==> src/rtl/opb_reg_master.sv <==
// Single-outstanding OPB register initiator.
// Command channel in, one strobe per access, registered response out.
module opb_reg_master #(
    parameter int RD_LATENCY = 1,
    parameter int CNT_W      = 16
) (
    input  logic             OPB_CLK,
    input  logic             OPB_RST_N,
    input  logic             CMD_VALID,
    output logic             CMD_READY,
    input  logic             CMD_WR,
    input  logic [31:0]      CMD_ADDR,
    input  logic [31:0]      CMD_WDATA,
    output logic             RSP_VALID,
    input  logic             RSP_READY,
    output logic             RSP_WR,
    output logic [31:0]      RSP_RDATA,
    output logic [31:0]      OPB_ADDR,
    output logic [31:0]      SP_DI,
    output logic             SP_RE,
    output logic             SP_WE,
    input  logic [31:0]      SP_DO,
    output logic             BUSY,
    output logic [CNT_W-1:0] RD_CNT,
    output logic [CNT_W-1:0] WR_CNT
);

    localparam int LW = 3;

    typedef enum logic [1:0] {IDLE, STROBE, WAIT, RESP} state_e;

    state_e            state_q, state_d;
    logic [LW-1:0]     wait_q, wait_d;
    logic              wr_q, wr_d;
    logic              cmd_ready_q, cmd_ready_d;
    logic              busy_q, busy_d;
    logic              sp_re_q, sp_re_d;
    logic              sp_we_q, sp_we_d;
    logic [31:0]       opb_addr_q, opb_addr_d;
    logic [31:0]       sp_di_q, sp_di_d;
    logic              rsp_valid_q, rsp_valid_d;
    logic              rsp_wr_q, rsp_wr_d;
    logic [31:0]       rsp_rdata_q, rsp_rdata_d;
    logic [CNT_W-1:0]  rd_cnt_q, rd_cnt_d;
    logic [CNT_W-1:0]  wr_cnt_q, wr_cnt_d;
    logic              acc;
    logic              last_wait;

    assign acc       = (state_q == IDLE) & cmd_ready_q & CMD_VALID;
    assign last_wait = (state_q == WAIT) & (wait_q == LW'(1));

    always_ff @(posedge OPB_CLK or negedge OPB_RST_N) begin
        if (!OPB_RST_N) begin
            state_q     <= IDLE;
            wait_q      <= '0;
            wr_q        <= 1'b0;
            cmd_ready_q <= 1'b0;
            busy_q      <= 1'b0;
            sp_re_q     <= 1'b0;
            sp_we_q     <= 1'b0;
            opb_addr_q  <= '0;
            sp_di_q     <= '0;
            rsp_valid_q <= 1'b0;
            rsp_wr_q    <= 1'b0;
            rsp_rdata_q <= '0;
            rd_cnt_q    <= '0;
            wr_cnt_q    <= '0;
        end else begin
            state_q     <= state_d;
            wait_q      <= wait_d;
            wr_q        <= wr_d;
            cmd_ready_q <= cmd_ready_d;
            busy_q      <= busy_d;
            sp_re_q     <= sp_re_d;
            sp_we_q     <= sp_we_d;
            opb_addr_q  <= opb_addr_d;
            sp_di_q     <= sp_di_d;
            rsp_valid_q <= rsp_valid_d;
            rsp_wr_q    <= rsp_wr_d;
            rsp_rdata_q <= rsp_rdata_d;
            rd_cnt_q    <= rd_cnt_d;
            wr_cnt_q    <= wr_cnt_d;
        end
    end

    always_comb begin
        state_d = state_q;
        unique case (state_q)
            IDLE:    if (acc) state_d = STROBE;
            STROBE:  state_d = wr_q ? RESP : WAIT;
            WAIT:    if (last_wait) state_d = RESP;
            RESP:    if (rsp_valid_q & RSP_READY) state_d = IDLE;
            default: state_d = IDLE;
        endcase
    end

    // Output flops are loaded from the next state so they line up with it.
    always_comb begin
        cmd_ready_d = (state_d == IDLE);
        busy_d      = (state_d != IDLE);
        rsp_valid_d = (state_d == RESP);
        sp_re_d     = acc & ~CMD_WR;
        sp_we_d     = acc & CMD_WR;
        opb_addr_d  = opb_addr_q;
        sp_di_d     = sp_di_q;
        wr_d        = wr_q;
        wait_d      = wait_q;
        rsp_wr_d    = rsp_wr_q;
        rsp_rdata_d = rsp_rdata_q;
        rd_cnt_d    = rd_cnt_q;
        wr_cnt_d    = wr_cnt_q;
        if (acc) begin
            opb_addr_d = CMD_ADDR;
            sp_di_d    = CMD_WR ? CMD_WDATA : 32'h0;
            wr_d       = CMD_WR;
        end
        unique case (state_q)
            STROBE: begin
                wait_d = LW'(RD_LATENCY);
                if (wr_q) begin
                    rsp_wr_d    = 1'b1;
                    rsp_rdata_d = 32'h0;
                    wr_cnt_d    = wr_cnt_q + CNT_W'(1);
                end
            end
            WAIT: begin
                wait_d = wait_q - LW'(1);
                if (last_wait) begin
                    rsp_wr_d    = 1'b0;
                    rsp_rdata_d = SP_DO;
                    rd_cnt_d    = rd_cnt_q + CNT_W'(1);
                end
            end
            default: ;
        endcase
    end

    assign CMD_READY = cmd_ready_q;
    assign BUSY      = busy_q;
    assign SP_RE     = sp_re_q;
    assign SP_WE     = sp_we_q;
    assign OPB_ADDR  = opb_addr_q;
    assign SP_DI     = sp_di_q;
    assign RSP_VALID = rsp_valid_q;
    assign RSP_WR    = rsp_wr_q;
    assign RSP_RDATA = rsp_rdata_q;
    assign RD_CNT    = rd_cnt_q;
    assign WR_CNT    = wr_cnt_q;

endmodule

==> config.mk <==
export PLATFORM = ihp-sg13g2
export DESIGN_NAME = opb_reg_master
export DESIGN_NICKNAME = d
export VERILOG_FILES = /design/src/rtl/opb_reg_master.sv
export SDC_FILE = /design/constraint.sdc
export NUM_CORES = 1
export LEC_CHECK = 0
export ABC_CLOCK_PERIOD_IN_PS = 1500
export BUFFER_PORTS_ARGS = -buffer_cell sg13g2_buf_2
export CORE_ASPECT_RATIO = 1.4
export CORE_UTILIZATION = 34
export DETAILED_ROUTE_END_ITERATION = 10
export GPL_ROUTABILITY_DRIVEN = 0
export PLACE_DENSITY = 0.66
export SYNTH_ARGS = -nofsm -noshare
export SYNTH_HDL_FRONTEND = slang
export SYNTH_SLANG_ARGS = --single-unit
==> constraint.sdc <==
create_clock -name OPB_CLK -period 1.5 [get_ports OPB_CLK]
set_input_delay 0.075 -clock OPB_CLK [delete_from_list [all_inputs] [get_ports OPB_CLK]]
set_output_delay 0.075 -clock OPB_CLK [all_outputs]
set_load 0.01 [all_outputs]
==> results.py, run 1 <==
metrics = {
    "min_path": {
        "holdPathEnd": "state_q[1]$_DFF_PN0_",
        "min_path_type": "in2reg",
        "min_path_cells": 3,
        "hold_start": "RSP_READY",
    },
    "floorplan": {
        "core_mm2": 0.03008,
        "initial_utilization_pct": 34.52,
        "die_w_um": 182.7,
        "die_area_mm2": 0.04417,
        "ios": 235,
        "die_h_um": 241.8,
        "tap_cells": 0,
        "std_cell_rows": 54,
    },
    "logic_synthesis": {
        "synth-warning-count": 1,
        "seq_area_frac_synth_pct": 66.05,
        "synth_top_area_share_pct": 66.05,
        "ys_types": 25,
        "synth_cells": 500,
        "netlist_area_mm2": 0.01038,
        "syn_nets": 601,
        "yosys.area.top_type": "dfrbpq_1",
        "ys_top_cells_by_area": "dfrbpq_1 (66%), mux2_1 (5.9%), o21ai_1 (5.8%), nand2_1 (5.3%), nand3_1 (3.8%)",
        "yosysMostFrequentCell": "dfrbpq_1",
        "synth_ff_type": "dfrbpq_1",
        "syn_area_per_cell_um2": 20.77,
        "synth_commonest_cells": "dfrbpq_1 (140), nand2_1 (76), o21ai_1 (66)",
        "ys_seq_elements": 140,
    },
    "worst_setup_path": {
        "cp-end-kind": "flip-flop",
        "r2r_slack_ns": 0.15,
        "worstPathArrival_ns": 1.57,
        "critPathLaunch": "state_q[1]$_DFF_PN0_",
        "reg2regPathDepth": 7,
        "critPathLaunchType": "flip-flop",
        "r2r_start": "state_q[1]$_DFF_PN0_",
        "critPathKind": "reg2reg",
        "worstReg2RegEnd": "SP_DI[20]$_DFFE_PN0P_",
        "crit_fanout": 8,
        "worstPathRequired_ns": 1.73,
    },
    "drt": {
        "drc": 0,
        "viasPerCell": 5.228,
        "vias": 4920,
        "routed_wl_um": 25060,
        "post_drt_wl_per_cell_um": 26.63,
        "dr.pass1.iters": 4,
        "drtIter0Drc": 225,
        "drtAntennaViolNets": 0,
    },
    "finish": {
        "syn_to_final_growth_pct": 55.02,
        "final_net_count": 1032,
        "n_antenna_cell": 0,
        "final_layout_size_suffix_gt1_share_pct": 31.77,
        "final_core_util_pct": 53.52,
    },
    "sta": {
        "min_period_over_period_pct": 89.74,
        "finalSetupViolCount": 0,
        "hold_viol": 0,
        "drv_fanout": 1,
        "fin_tns_setup_ns": 0,
        "timing.fmax_mhz": 742.9,
        "fin_hold_ws_ns": 0.03231,
        "period_minus_slack_ns": 1.346,
        "rsz0062_at_grt": "false",
        "drv_slew": 0,
        "fin_skew_ns": 0.005538,
        "worst_pin_slew_ns": 0.3000,
        "maxSlewHeadroom_pct": 88.03,
    },
    "global_routing": {
        "grt_pass1_wl_um": 37690,
        "grt_util_metal3_pct": 11.93,
        "metal4_usage_pct": 0.1016,
        "grt.overflow.total": 0,
        "grtUsagemetal2_pct": 18.92,
        "grt_busiest_layer": "Metal2",
        "grt_pass1_vias": 5204,
        "grt_max_degree": 17,
        "grt_antenna_before_repair": 0,
        "grt_use_total_pct": 7.547,
    },
    "run_status": {
        "status": "finished, violations left",
        "violations": "max-fanout violations",
    },
    "power": {
        "combPwrFrac_pct": 19.6,
        "finalPower_uw": 14650,
        "p_leak_uw": 1.033,
        "peakVddDrop_mv": 20.45,
        "clockPowerShare_pct": 30.8,
        "p_sw_uw": 3200,
        "p_seq_share_pct": 49.6,
        "intPower_uw": 11450,
        "sw_frac_of_total_pct": 21.84,
        "powerDensity_mw_per_mm2": 910.2,
    },
    "cts": {
        "post_cts.repair.setup_buffers": 0,
        "cts_root_buffer": "buf_8",
        "path_clk_slew_ns": 0.02,
        "cts_buffers": 49,
        "clockBufferDepth": 3,
        "worstSkewPairLatency_ns": 0.36,
        "htreeDepth": 5,
        "tritoncts": "done",
        "cts_sinks": 140,
    },
    "flow_run": {
        "cap_viol_max_count": 0,
    },
    "place": {
        "dpl.hpwl_um": 18200,
        "port_buffers": 234,
    },
}
## cell type report
cell class,count,area (µm²)
clock buffers,49,1504
flip-flops and latches,140,6858
clock inverters,12,65.32
multi-input cells,294,3074
fillers,1544,13980
repair buffers,410,4400
inverters,36,196.0
## what timing repair did
item | in CTS | in global routing
resized for setup | 0 | 1
hold buffers | 101 | 0
setup endpoints to repair | 0 | 1
hold endpoints to repair | 98 | 0
## worst max-delay path: stages, from the launching register on
cell	delay, ns
dfrbpq_1	0.20
nor2_1	0.10
and3_1	0.17
buf_8	0.10
buf_2	0.11
nand3_1	0.10
dlygate4sd3_1	0.41
o21ai_1	0.04
## layer usage
metal   share of wire [%]  vias to the layer above  wire length, µm
Metal2                 54                     2225            13500
Metal1                  -                     2649                -
Metal3                 45                       46            11280
Metal5                  0                        -                0
Metal4                1.1                        0              284
## through the flow
step	setup slack (ns)	cells	instance area (µm²)
final	0.1539	941	16100
after CTS	0.1532	941	16100
after global placement	0.2254	778	12870
after detailed placement	0.2126	779	12880
after global routing	0.04138	941	16100
after floorplan	0.4162	500	10380
## power groups by stage
stage	Combinational, µW	Clock (µW)	Sequential (µW)
floorplan	1070	0	7430
global placement	2660	0	7300
detailed placement	2710	0	7310
CTS	2870	4580	7290
global route	3140	4770	7380
finish	2870	4510	7270
## registers in the layout, indices dropped and copies added, names as in the netlist
name and cells:
OPB_ADDR 32, RSP_RDATA 32, SP_DI 32, RD_CNT 16, WR_CNT 16, wait_q 3
state_q 2, BUSY 1, CMD_READY 1, RSP_VALID 1, RSP_WR 1, SP_RE 1
SP_WE 1, wr_q 1
## worst max-delay path by stage
stage | endpoint | slack [ns] | cells past startpoint
detailed placement | RD_CNT[10]$_DFFE_PN0P_ | 0.21 | 6
global route | SP_DI[20]$_DFFE_PN0P_ | 0.04 | 7
global placement | RD_CNT[10]$_DFFE_PN0P_ | 0.23 | 6
CTS | SP_DI[19]$_DFFE_PN0P_ | 0.15 | 7
floorplan | RD_CNT[9]$_DFFE_PN0P_ | 0.42 | 6
finish | SP_DI[20]$_DFFE_PN0P_ | 0.15 | 7
## placed cells by master, fill, tap and decap left out, drive strengths merged
master       instances
o21ai               66
nand3b               3
and2                 4
nand4                9
xnor2               23
nor2                 5
dlygate4sd3        101
buf                358
and3                 2
nand2               76
nand2b               1
nand3               43
nor2b                4
mux2                34
nor4                 3
and4                 2
xor2                10
nor3                 2
or2                  4
dfrbpq             140
inv                 48
a21oi                3
## logic make-up after synthesis
logic type,synth area share [%]
XOR/XNOR,4.613
multiplexers,5.941
flip-flops,66.05
buffers and inverters,4.351
AND/OR/NAND/NOR,13.02
AO/OA/AOI/OAI,6.028
(Power assumes the default switching activity.)
==> run 2, diff against run 1 <==
--- a/config.mk
+++ b/config.mk
@@ -12,6 +12,7 @@
 export DETAILED_ROUTE_END_ITERATION = 10
 export GPL_ROUTABILITY_DRIVEN = 0
 export PLACE_DENSITY = 0.66
+export RECOVER_POWER = 25
 export SYNTH_ARGS = -nofsm -noshare
 export SYNTH_HDL_FRONTEND = slang
 export SYNTH_SLANG_ARGS = --single-unit
==> run 2 against run 1 <==
- the flow still finishes with violations (max-fanout violations)
- total power shrank 0.97%
- non-clock buffer count is the same
- critical path depth is the same
- setup slack lost 0.0071 ns
- clock power is essentially flat
- via count shrank 0.57%
- worst hold slack gained 0.0025 ns
- fmax shrank 0.53%
- largest cell class unchanged
- highest routed layer unchanged
==> results.py, run 2 (same netlist as run 1, synthesis figures left out) <==
metrics = {
    "run_status": {
        "status": "finished, violations left",
        "violations": "max-fanout violations",
    },
    "global_routing": {
        "grt.overflow.total": 0,
        "grt_use_total_pct": 7.547,
        "grt_max_degree": 17,
        "grt_antenna_before_repair": 0,
        "grt_pass1_vias": 5204,
        "grt_pass1_wl_um": 37690,
    },
    "finish": {
        "final_common_cell": "buf_2",
        "final_net_count": 1032,
        "final_core_util_pct": 53.11,
        "syn_to_final_growth_pct": 53.84,
        "final_layout_size_suffix_gt1_share_pct": 25.40,
        "n_antenna_cell": 0,
        "fillCellCount": 1576,
        "final_cell_mix": "buf_2 (185), dfrbpq_1 (140), buf_1 (121)",
        "fin_area_mm2": 0.01597,
        "multi_input_area_mm2": 0.003074,
        "seq_area_mm2": 0.006858,
    },
    "floorplan": {
        "ios": 235,
        "tap_cells": 0,
        "die_h_um": 241.8,
        "die_area_mm2": 0.04417,
        "die_w_um": 182.7,
        "core_mm2": 0.03008,
        "initial_utilization_pct": 34.52,
        "std_cell_rows": 54,
    },
    "worst_setup_path": {
        "reg2regPathDepth": 7,
        "slowest_delay_ns": 0.41,
        "critPathLaunch": "state_q[1]$_DFF_PN0_",
        "worstPathRequired_ns": 1.73,
        "r2r_start": "state_q[1]$_DFF_PN0_",
        "worstPathCellList": "nor2_1 > and3_1 > buf_8 > buf_2 > nand3_1 > dlygate4sd3_1 > o21ai_1",
        "worstPathArrival_ns": 1.58,
        "endpoint": "SP_DI[20]$_DFFE_PN0P_",
        "cp_slowest_cell": "dlygate4sd3_1",
        "crit_fanout": 8,
        "r2r_slack_ns": 0.15,
        "critPathLaunchType": "flip-flop",
        "worstReg2RegEnd": "SP_DI[20]$_DFFE_PN0P_",
        "critPathKind": "reg2reg",
        "cp-end-kind": "flip-flop",
    },
    "place": {
        "port_buffers": 234,
        "dpl_worst_slack_ns": 0.2126,
        "dpl_cell_area_mm2": 0.01288,
        "dpl.hpwl_um": 18200,
    },
    "power": {
        "finalPower_uw": 14510,
        "p_seq_share_pct": 50.1,
        "combPwrFrac_pct": 18.8,
        "p_sw_uw": 3184,
        "intPower_uw": 11320,
        "clockPowerShare_pct": 31.1,
        "p_leak_uw": 1.033,
        "sw_frac_of_total_pct": 21.95,
        "peakVddDrop_mv": 18.81,
        "powerDensity_mw_per_mm2": 908.4,
    },
    "drt": {
        "dr.pass1.iters": 4,
        "drt-metal2-wl_um": 13480,
        "routed_wl_um": 25010,
        "vias": 4892,
        "dr_wl_metal3_um": 11260,
        "drc": 0,
        "post_drt_wl_per_cell_um": 26.58,
        "wl_metal4_um": 275,
        "viasPerCell": 5.199,
        "drtAntennaViolNets": 0,
        "drtIter0Drc": 252,
    },
    "sta": {
        "drv_slew": 0,
        "fin_tns_setup_ns": 0,
        "min_period_over_period_pct": 90.22,
        "final.setup.worst_slack_ns": 0.1467,
        "maxSlewHeadroom_pct": 88.03,
        "drv_fanout": 1,
        "rsz0062_at_grt": "false",
        "worst_pin_slew_ns": 0.3000,
        "finalSetupViolCount": 0,
        "hold_viol": 0,
        "fin_skew_ns": 0.005534,
        "period_minus_slack_ns": 1.353,
        "timing.fmax_mhz": 739.0,
    },
    "flow_run": {
        "cap_viol_max_count": 0,
    },
    "cts": {
        "cts_sinks": 140,
        "htreeDepth": 5,
        "cts_buffers": 49,
        "tritoncts": "done",
        "cts_root_buffer": "buf_8",
        "post_cts.repair.setup_buffers": 0,
        "worstSkewPairLatency_ns": 0.36,
        "clockBufferDepth": 3,
        "path_clk_slew_ns": 0.02,
    },
    "min_path": {
        "min_path_type": "in2reg",
    },
}
[run 2: power groups by stage]
stage	Sequential, µW	Clock [µW]	Combinational [µW]
6_report	7260	4510	2730
5_1_grt	7370	4770	3010
4_1_cts	7290	4580	2870
3_5_place_dp	7310	0	2710
3_3_place_gp	7300	0	2660
2_1_floorplan	7430	0	1070
[run 2: layer usage]
layer / part of all wire [%] / vias up / GRT usage (%)
Metal5: 0 / - / 0
Metal4: 1.1 / 0 / 0.1016
Metal2: 54 / 2204 / 18.92
Metal1: - / 2648 / -
Metal3: 45 / 40 / 11.93
[run 2: worst max-delay path: cells and delay by family, from the launching register on]
kind / cells / cell delay, ns
buffers and inverters: 3 / 0.61
and+or+nand+nor: 3 / 0.37
DFF: 1 / 0.20
AOI/OAI and AO/OA: 1 / 0.05
[run 2: layout make-up]
cell class	instances	area share [%]
Sequential cell	140	42.93
Clock buffer	49	9.416
Timing Repair Buffer	410	26.77
Multi-Input combinational cell	294	19.24
Inverter	36	1.227
Clock inverter	12	0.4089
[run 2: metrics by stage]
step | hold WS (ns) | cells
finish | 0.03485 | 941
global route | 0.03911 | 941
detailed placement | 0.2372 | 779
floorplan | 0.1706 | 500
CTS | 0.01840 | 941
global placement | 0.2370 | 778
[run 2: timing repair]
action / in CTS / in global routing
setup endpoints to repair: 0 / 1
resized for setup: 0 / 1
hold endpoints to repair: 98 / 0
hold buffers: 101 / 0
[run 2: worst min-delay path by stage]
| stage | slack, ns | endpoint | start | cells after the start |
|---|---|---|---|---|
| after detailed placement | 0.24 | RSP_RDATA[7]$_DFFE_PN0P_ | SP_DO[7] | 3 |
| after CTS | 0.02 | state_q[1]$_DFF_PN0_ | RSP_READY | 3 |
| after global routing | 0.04 | state_q[1]$_DFF_PN0_ | RSP_READY | 3 |
| after floorplan | 0.17 | BUSY$_DFF_PN0_ | OPB_RST_N | 0 |
| final | 0.03 | state_q[1]$_DFF_PN0_ | RSP_READY | 3 |
| after global placement | 0.24 | RSP_RDATA[27]$_DFFE_PN0P_ | SP_DO[27] | 3 |
